$ cat src/rtl/pc_sequencer.sv
// pc_sequencer: fetch-address sequencer with boot/fetch/hold control and exception/eret redirection.
module pc_sequencer #(
  parameter logic [31:0] RESET_VEC = 32'h0040_0000,
  parameter logic [31:0] EXC_VEC   = 32'h0040_0004
) (
  input  logic        clk,
  input  logic        rst,
  input  logic [1:0]  pc_sel,
  input  logic [31:0] br_target,
  input  logic [25:0] jidx,
  input  logic [31:0] rs_val,
  input  logic [31:0] epc,
  input  logic        eret,
  input  logic        exc_req,
  input  logic        stall,
  input  logic        imem_ack,
  output logic [31:0] pc,
  output logic [31:0] pc_plus4,
  output logic        imem_req,
  output logic        inst_valid,
  output logic        addr_err
);
  localparam logic [1:0] BOOT = 2'd0, FETCH = 2'd1, HOLD = 2'd2;
  logic [1:0]  state, state_nx;
  logic        armed;
  logic        load;
  logic [31:0] target;
  assign pc_plus4   = pc + 32'd4;
  assign imem_req   = state == FETCH;
  assign inst_valid = state == FETCH && imem_ack && !exc_req;
  always_comb begin
    target = exc_req ? EXC_VEC :
             eret ? epc :
             pc_sel == 2'd0 ? pc_plus4 :
             pc_sel == 2'd1 ? br_target :
             pc_sel == 2'd2 ? {pc_plus4[31:28], jidx, 2'b00} : rs_val;
    load = (state == FETCH && (exc_req || (imem_ack && !stall))) ||
           (state == HOLD && (exc_req || !stall));
    state_nx = state == BOOT ? (armed ? FETCH : BOOT) :
               state == FETCH ? (!exc_req && imem_ack && stall ? HOLD : FETCH) :
               state == HOLD ? (load ? FETCH : HOLD) : BOOT;
  end
  // armed delays the first FETCH by one full cycle after reset release
  always_ff @(posedge clk or negedge rst) begin
    if (!rst) begin
      pc       <= RESET_VEC;
      state    <= BOOT;
      armed    <= 1'b0;
      addr_err <= 1'b0;
    end else begin
      armed    <= 1'b1;
      state    <= state_nx;
      addr_err <= load && |target[1:0];
      if (load) pc <= {target[31:2], 2'b00};
    end
  end
endmodule

$ cat config.mk
export PLATFORM = asap7
export DESIGN_NAME = pc_sequencer
export DESIGN_NICKNAME = d
export VERILOG_FILES = /design/src/rtl/pc_sequencer.sv
export SDC_FILE = /design/constraint.sdc
export NUM_CORES = 1
export LEC_CHECK = 0
export BUFFER_PORTS_ARGS = -buffer_cell BUFx4_ASAP7_75t_R
export CORE_ASPECT_RATIO = 0.5
export CORE_MARGIN = 2.5
export CORE_UTILIZATION = 48
export CORNER = TC
export CTS_CLUSTER_SIZE = 10
export DETAILED_ROUTE_END_ITERATION = 6
export GPL_TIMING_DRIVEN = 0
export PLACE_DENSITY = 0.79
export SETUP_SLACK_MARGIN = 2.0
export SLEW_MARGIN = 10
export SYNTH_ARGS = -nofsm -noshare
export SYNTH_HDL_FRONTEND = slang
export SYNTH_SLANG_ARGS = --single-unit
$ cat constraint.sdc
# times in ps, capacitances in fF
create_clock -name clk -period 390 [get_ports clk]
set_input_delay 39 -clock clk [delete_from_list [all_inputs] [get_ports clk]]
set_output_delay 39 -clock clk [all_outputs]
set_load 2 [all_outputs]
==> reports/results.ini, run 1 <==
[detailed_routing]
viasPerCell=7.56
drt-total-wl_um=2040
wl_m4_um=362
dr.pass1.iters=4
drc=0
first_iter_violations=197
wl_per_cell_um=2.84
ant_nets=0
vias=5424
drt-m2-wl_um=578
wl_m3_um=818

[power_and_ir_drop]
irDropWorstVdd_v=0.00178
p_comb_share_pct=56.8
pwr-share-seq_pct=25.6
power.density_nw_per_um2=5260
cellLeakagePower_nw=73.4
p_switching_uw=151
clkPwrFrac_pct=17.5
switching_share_pct=38.1
internal_power_uw=245

[sta]
slew_headroom_pct=68.5
tightest_slew_ps=101
skew_ps=3.62
slew_violations=0
rsz0062_at_grt=true
finalCritPeriodShare_pct=102
period_needed_ps=398
max_freq_mhz=2510
final-hold-violation-count=0
setup_ws_ps=-8.36
setup_violations=7

[yosys]
async_flop_share_pct=100
synth_area_leader_cell=DFFASRHQNx1
netlist_instances=409
ys_ff_latch=34
post-synth-top-count-cell=AO21x1
syn_avg_cell_area_um2=0.120
ys_seq_area_share_pct=26.2
ys.warnings.count=1
synth_top_area_share_pct=26.2
synth_commonest_cells=AO21x1, AND2x2, INVx1
synth_cell_types=33
synthTopCellsByArea=DFFASRHQNx1, AO21x1, AND2x2
syn_area_um2=49.1
dominantRegCellSynth=DFFASRHQNx1

[clocking]
cts_sinks=34
clk_pin_slew_ps=24
ctsLongestPathBuffers=2
cts_root_buf=BUFx4
cts_tree=done
h-tree-depth=2
clock_latency_ps=57
cts_buffers=5

[die]
die-area_um2=235
initial_core_util_pct=51.0
core_region_area_um2=96.2
io_pins=197
die_h_um=12.2
die_x_um=19.3
rows=25

[placed_design]
gp_congestion=0.573
dpl_cell_area_um2=71.7
hpwl_um=1660
io_buffers=191

[setup_path]
crit-reg2reg-launch=pc[10]$_DFFE_PN0P_
cp-start-kind=flip-flop
end_kind=output port
cp.arrival_ps=359
timing.reg2reg.setup_slack_ps=34
r2r-end=pc[31]$_DFFE_PN0P_
critPathRequiredTime_ps=351
critPathMaxFanout=8
crit_type=flip-flop to output port
r2r_cells=9

[outcome]
status=finished, violations left
violations=negative setup slack

[grt]
grt_usage_pct=10.0
grt_overflow_total=0
grt_start_max_net_pins=35
grt_pass1_vias=5073
grt_pass1_wl_um=2880

[job]
max_cap_viol_count=0

[cells_and_area]
drive_above_1_share_pct=58.3
areaGrowthSynthToFinish_pct=53.0
fill_cells=577
design_area_um2=75.2
nets=796
utilization_pct=78.1
num_antenna_cells=0

[hold_path]
hp-class=primary input to asynchronous set/reset pin

==> critical path, stage by stage, from the launching register on <==
cell and delay, ps:
DFFASRHQNx1 78, OR5x1 57, OR3x2 45, BUFx6f 25, NOR3x2 16, AND2x2 22
XNOR2x2 37, BUFx6f 19
==> sequential cells by signal, indices dropped and copies added (netlist names) <==
signal	cells
addr_err	1
armed	1
state	2
pc	30
==> stage by stage <==
step           setup TNS (ps)  setup WS (ps)  total power [mW]  hold slack [ps]  cells
2_1_floorplan               0           47.1             0.218             12.3    446
3_3_place_gp                0           12.9             0.317             57.8    687
3_5_place_dp                0           12.8             0.318             57.9    687
4_1_cts                 -41.4          -10.8             0.393             7.48    712
5_1_grt                  -109          -16.8             0.408             5.67    717
6_report                -30.3          -8.36             0.395             4.98    717
==> logic make-up after synthesis <==
kind of cell           synth area share [%]
buffers and inverters                  8.90
XOR/XNOR                               5.58
flip-flops                             26.2
AO/OA/AOI/OAI                          33.6
other                                 0.178
AND/OR/NAND/NOR                        25.5
==> layout make-up <==
type	count	area (um^2)	share of cell area [%]
Buffer	32	2.42	3.22
Inverter	43	1.88	2.50
Clock inverter	3	0.248	0.330
Sequential cell	34	12.9	17.1
Tap cell	50	1.46	1.94
Timing Repair Buffer	214	22.1	29.5
Clock buffer	5	0.510	0.679
Tie cell	39	1.71	2.27
Multi-Input combinational cell	297	31.9	42.5
==> cells in the final DEF, fill, tap and decap left out, types with 7 or more instances in the layout <==
cell type	Yosys	routed
DFFASRHQNx1	34	34
OR2x2	26	26
BUFx4	0	183
XNOR2x2	15	15
OA21x2	18	18
NAND2x1	8	8
OR3x1	19	18
AO32x1	11	11
BUFx6f	1	13
AND2x2	45	45
INVx1	43	43
AO21x1	51	51
BUFx2	31	31
OAI21x1	8	8
TIEHIx1	1	35
OR5x1	7	7
OA211x2	16	16
BUFx3	1	19
AO221x1	26	26
==> how the worst max path moves through the flow <==
stage                                   from                  to  slack [ps]  cells past startpoint
after floorplan            pc[2]$_DFFE_PN0P_  pc[18]$_DFFE_PN0P_          47                      8
after global placement     pc[2]$_DFFE_PN0P_        pc_plus4[24]          13                      8
after detailed placement   pc[2]$_DFFE_PN0P_        pc_plus4[24]          13                      8
after CTS                  pc[2]$_DFFE_PN0P_        pc_plus4[24]         -11                      8
after global routing       pc[5]$_DFFE_PN0P_        pc_plus4[24]         -17                      7
final                     pc[10]$_DFFE_PN0P_        pc_plus4[24]          -8                      7
==> power by group through the flow <==
stage | combinational, mW | clock (mW) | sequential (mW)
finish | 0.225 | 0.0692 | 0.101
detailed placement | 0.212 | 0 | 0.106
global route | 0.233 | 0.0728 | 0.102
floorplan | 0.115 | 0 | 0.103
global placement | 0.211 | 0 | 0.105
CTS | 0.223 | 0.0690 | 0.101
==> layer usage <==
layer | vias to the layer above | global-route usage, %
M7 | - | 0
M6 | 0 | 0
M5 | 2 | 8.24
M4 | 163 | 6.47
M3 | 553 | 17.1
M2 | 2743 | 18.3
M1 | 1963 | -
==> repair_timing <==
item,CTS,global route
pin swaps,14,13
setup endpoints to repair,16,18
hold endpoints to repair,33,0
setup buffers,16,6
gates resized for setup,22,5
hold buffers,1,0
Power figures use the tool's default switching activity.
==> run 2: changes to the inputs <==
Settings changed: SKIP_LAST_GASP set to 1.
Clock period 390 ps to 370 ps, I/O delays scaled along.
==> run 2 against run 1 <==
Net effect: the flow still finishes with violations (negative setup slack); wire length is 0.20% higher; cell count up 0.28%; combinational power grew 6%; non-clock buffer count is 2 higher; via count is 1.7% higher.
==> reports/results.ini, run 2 (synthesized netlist as in run 1, its figures left out) <==
[outcome]
status=finished, violations left
violations=negative setup slack

[cells_and_area]
drive_above_1_share_pct=58.4
largest_register_ffs=30
num_antenna_cells=0
largest_register=pc
most-common-layout-cells=BUFx4, AO21x1, AND2x2
stdcell_count=719
design_area_um2=75.6
areaGrowthSynthToFinish_pct=54.0
largest_registers=pc (30), state (2)
fill_cells=553
final_common_cell=BUFx4
nets=798
utilization_pct=78.6

[setup_path]
r2r_cells=9
critPathRequiredTime_ps=333
crit_type=flip-flop to output port
crit-reg2reg-launch=pc[5]$_DFFE_PN0P_
cp-start-kind=flip-flop
timing.reg2reg.setup_slack_ps=13
cp.arrival_ps=360
r2r-end=pc[31]$_DFFE_PN0P_
critPathMaxFanout=8
end_kind=output port

[clocking]
h-tree-depth=2
clk_pin_slew_ps=25
cts_root_buf=BUFx4
ctsLongestPathBuffers=2
cts_tree=done
cts_buffers=5
clock_latency_ps=58
cts_sinks=34

[grt]
grt_overflow_total=0
grt_usage_pct=10.0
grt_pass1_wl_um=2880
grt_pass1_vias=5077
grt_start_max_net_pins=35

[detailed_routing]
ant_nets=0
wl_per_cell_um=2.84
dr.pass1.iters=4
drc=0
first_iter_violations=233
drt-total-wl_um=2040
vias=5516
viasPerCell=7.67

[power_and_ir_drop]
cellLeakagePower_nw=74.8
power.density_nw_per_um2=5530
irDropWorstVdd_v=0.00183
power_uw=419

[sta]
slew_violations=0
period_needed_ps=397
final-hold-violation-count=0
slew_headroom_pct=68.8
tightest_slew_ps=100
setup_ws_ps=-26.5
setup_violations=18
finalCritPeriodShare_pct=107
finalSetupTns_ps=-277
finalHoldWorstSlack_ps=2.56
max_freq_mhz=2520
rsz0062_at_grt=true
skew_ps=3.42

[die]
die_x_um=19.3
rows=25
core_region_area_um2=96.2
io_pins=197
die-area_um2=235
die_h_um=12.2
initial_core_util_pct=51.0

[hold_path]
hp-class=primary input to asynchronous set/reset pin

[placed_design]
gp_congestion=0.573
io_buffers=191
dpl.cell_count=687
dp_worst_setup_slack_ps=-5.18
dpl_cell_area_um2=71.7
hpwl_um=1660

[job]
max_cap_viol_count=0

run 2: power breakdown:
part / switching [mW] / total, mW / internal [mW] / leakage (nW)
clock: 0.0445 / 0.0729 / 0.0284 / 0.878
combinational: 0.100 / 0.239 / 0.139 / 68.6
sequential: 0.0144 / 0.107 / 0.0926 / 5.25
total: 0.159 / 0.419 / 0.260 / 74.8
run 2: worst max path at each step:
stage,from,to,depth (start not counted)
6_report,pc[5]$_DFFE_PN0P_,pc_plus4[24],7
3_5_place_dp,pc[2]$_DFFE_PN0P_,pc_plus4[24],8
2_1_floorplan,pc[2]$_DFFE_PN0P_,pc[18]$_DFFE_PN0P_,8
5_1_grt,pc[5]$_DFFE_PN0P_,pc_plus4[24],7
3_3_place_gp,pc[2]$_DFFE_PN0P_,pc_plus4[24],8
4_1_cts,pc[2]$_DFFE_PN0P_,pc_plus4[24],8
run 2: worst max-delay path, cell delays in order, from the launching register on:
cell,delay [ps]
DFFASRHQNx1,69
OR5x1,63
OR3x2,47
BUFx6f,25
NOR3x2,16
AND2x2,22
XNOR2x2,38
BUFx6f,19
run 2: area by class of cell:
cell class,instances,area [um^2],share of cell area [%]
plain buffers,32,2.48,3.28
repair buffers,216,22.5,29.8
flip-flops and latches,34,12.9,17.0
inverters,43,1.88,2.49
clock buffers,5,0.510,0.675
clock inverters,3,0.248,0.328
multi-input cells,297,31.9,42.2
well taps,50,1.46,1.93
tie cells,39,1.71,2.26
run 2: repair_timing:
| action | CTS | global route |
|---|---|---|
| pin swaps | 20 | 15 |
| resized for setup | 28 | 10 |
| endpoints found under the setup margin | 20 | 21 |
| hold endpoints to repair | 33 | 0 |
| setup buffers | 18 | 6 |
| hold buffers | 1 | 0 |
run 2: routing by layer:
layer  vias to the layer above  wire (um)  GRT usage, %  share of wire [%]
M1                        1967          -             -                  -
M2                        2772        567          18.6                 28
M3                         606        829          17.3                 41
M4                         169        375          6.05                 18
M5                           2        270          8.09                 13
M6                           0          0             0                  0
M7                           -          0             0                  0
==> run 3: changes to the inputs <==
--- a/config.mk
+++ b/config.mk
@@ -15,4 +15,5 @@
 export GPL_TIMING_DRIVEN = 0
 export PLACE_DENSITY = 0.79
+export RECOVER_POWER = 100
 export SETUP_SLACK_MARGIN = 2.0
 export SKIP_LAST_GASP = 1
==> constraint.sdc (replaced) <==
# times in ps, capacitances in fF
create_clock -name clk -period 370 [get_ports clk]
set_input_delay 18.5 -clock clk [delete_from_list [all_inputs] [get_ports clk]]
set_output_delay 18.5 -clock clk [all_outputs]
set_load 2 [all_outputs]
==> run 3 against run 2 <==
Net effect: cell count rose by 1.3%; critical endpoint unchanged; register-to-register slack barely moved; first-iteration DRC count fell by 2.1%; clock power barely moved; die area did not move; hold slack improved by 2.5 ps; the flow still finishes with violations (negative setup slack); design area rose by 0.13%; fmax rose by 4.8%; sequential power barely moved; largest cell class unchanged; count of clock-buffer cells in the layout did not move; via count fell by 0.45%.
==> reports/results.ini, run 3 (synthesized netlist as in run 1, its figures left out) <==
[outcome]
status=finished, violations left
violations=negative setup slack

[die]
die_h_um=12.2
die-area_um2=235
die_x_um=19.3
io_pins=197
core_region_area_um2=96.2
initial_core_util_pct=51.0
rows=25

[power_and_ir_drop]
internal_power_uw=259
irDropWorstVdd_v=0.00180
power.density_nw_per_um2=5510
clkPwrFrac_pct=17.4
pwr-share-seq_pct=25.6
p_comb_share_pct=56.9
switching_share_pct=38.0
cellLeakagePower_nw=73.1
p_switching_uw=158

[sta]
final-hold-violation-count=0
finalHoldWorstSlack_ps=5.08
setup_ws_ps=-8.51
slew_headroom_pct=51.6
setup_violations=7
finalCritPeriodShare_pct=102
rsz0062_at_grt=true
period_needed_ps=379
max_freq_mhz=2640
skew_ps=3.82
finalSetupTns_ps=-36.5
slew_violations=0
tightest_slew_ps=155

[detailed_routing]
drt-total-wl_um=2050
wl_per_cell_um=2.82
viasPerCell=7.54
dr.pass1.iters=4
first_iter_violations=228
vias=5491
ant_nets=0
drc=0

[cells_and_area]
largest_register=pc
nets=807
utilization_pct=78.7
num_antenna_cells=0
drive_above_1_share_pct=59.0
most-common-layout-cells=BUFx4, BUFx2, AO21x1
largest_register_ffs=30
largest_registers=pc (30), state (2)
final_common_cell=BUFx4
stdcell_count=728
areaGrowthSynthToFinish_pct=54.2

[hold_path]
hp-class=primary input to flip-flop

[setup_path]
end_kind=output port
critPathRequiredTime_ps=352
timing.reg2reg.setup_slack_ps=13
cp-start-kind=flip-flop
crit_type=flip-flop to output port
critPathMaxFanout=8
cp.arrival_ps=360

[clocking]
cts_sinks=34
clk_pin_slew_ps=23
clock_latency_ps=58
cts_tree=done
h-tree-depth=2
cts_root_buf=BUFx4
cts_buffers=5
ctsLongestPathBuffers=2

[placed_design]
dpl.cell_count=687
io_buffers=191
hpwl_um=1660
dp_worst_setup_slack_ps=13.3
gp_congestion=0.573

[grt]
grt_overflow_total=0
grt_pass1_wl_um=2920
grt_usage_pct=10.1
grt_start_max_net_pins=34
grt_pass1_vias=5159

[job]
max_cap_viol_count=0

[run 3: cell count changes in the layout (fill, tap and decap cells not counted), sizes merged]
cell	delta
BUF	+9
[run 3: critical path, stage by stage (launching register included)]
cell	delay (ps)
DFFASRHQNx1	69
OR5x1	64
OR3x2	47
BUFx6f	25
NOR3x2	16
AND2x2	22
XNOR2x2	37
BUFx6f	19
[run 3: path summary, 6_finish.rpt]
check,start,to,cells after the start
setup / recovery,pc[5]$_DFFE_PN0P_,pc_plus4[24],7
hold / removal,epc[2],pc[2]$_DFFE_PN0P_,4
setup reg to reg,pc[5]$_DFFE_PN0P_,pc[31]$_DFFE_PN0P_,9
hold reg to reg,armed$_DFF_PN0_,state[0]$_DFF_PN0_,2
max in group asynchronous,rst,pc[6]$_DFFE_PN0P_,5
min in group asynchronous,rst,pc[22]$_DFFE_PN1P_,5
[run 3: timing repair]
action                                 in CTS  in global routing
endpoints found under the hold margin      43                  0
setup buffers                              16                  4
setup endpoints to repair                  16                 18
resized for setup                          17                  8
pin swaps                                  14                 13
hold buffers                               14                  0
[run 3: final cells by class]
cell class,count,area (um^2)
Multi-Input combinational cell,297,31.9
Timing Repair Buffer,225,22.7
Fill cell,581,20.5
Sequential cell,34,12.9
Buffer,32,2.42
Inverter,43,1.88
Tie cell,39,1.71
Tap cell,50,1.46
Clock buffer,5,0.510
Clock inverter,3,0.248
[run 3: routing by layer]
metal,routed length (um),global-route usage [%],up-vias,share of wire [%]
M1,-,-,1985,-
M2,596,18.8,2806,29
M3,830,17.7,529,40
M4,345,5.88,167,17
M5,277,8.18,4,13
M6,2,0,0,0.097
M7,0,0,-,0
[run 3: power groups by stage]
stage | clock, mW | sequential [mW] | combinational (mW)
finish | 0.0727 | 0.107 | 0.238
global route | 0.0766 | 0.108 | 0.247
CTS | 0.0727 | 0.107 | 0.237
detailed placement | 0 | 0.111 | 0.224
global placement | 0 | 0.111 | 0.223
floorplan | 0 | 0.109 | 0.121
[run 3: metrics by stage]
step                power (mW)  instance area, um^2
floorplan                0.230                 50.7
finish                   0.417                 75.7
global route             0.432                 75.7
global placement         0.334                 71.7
detailed placement       0.335                 71.7
CTS                      0.416                 75.5
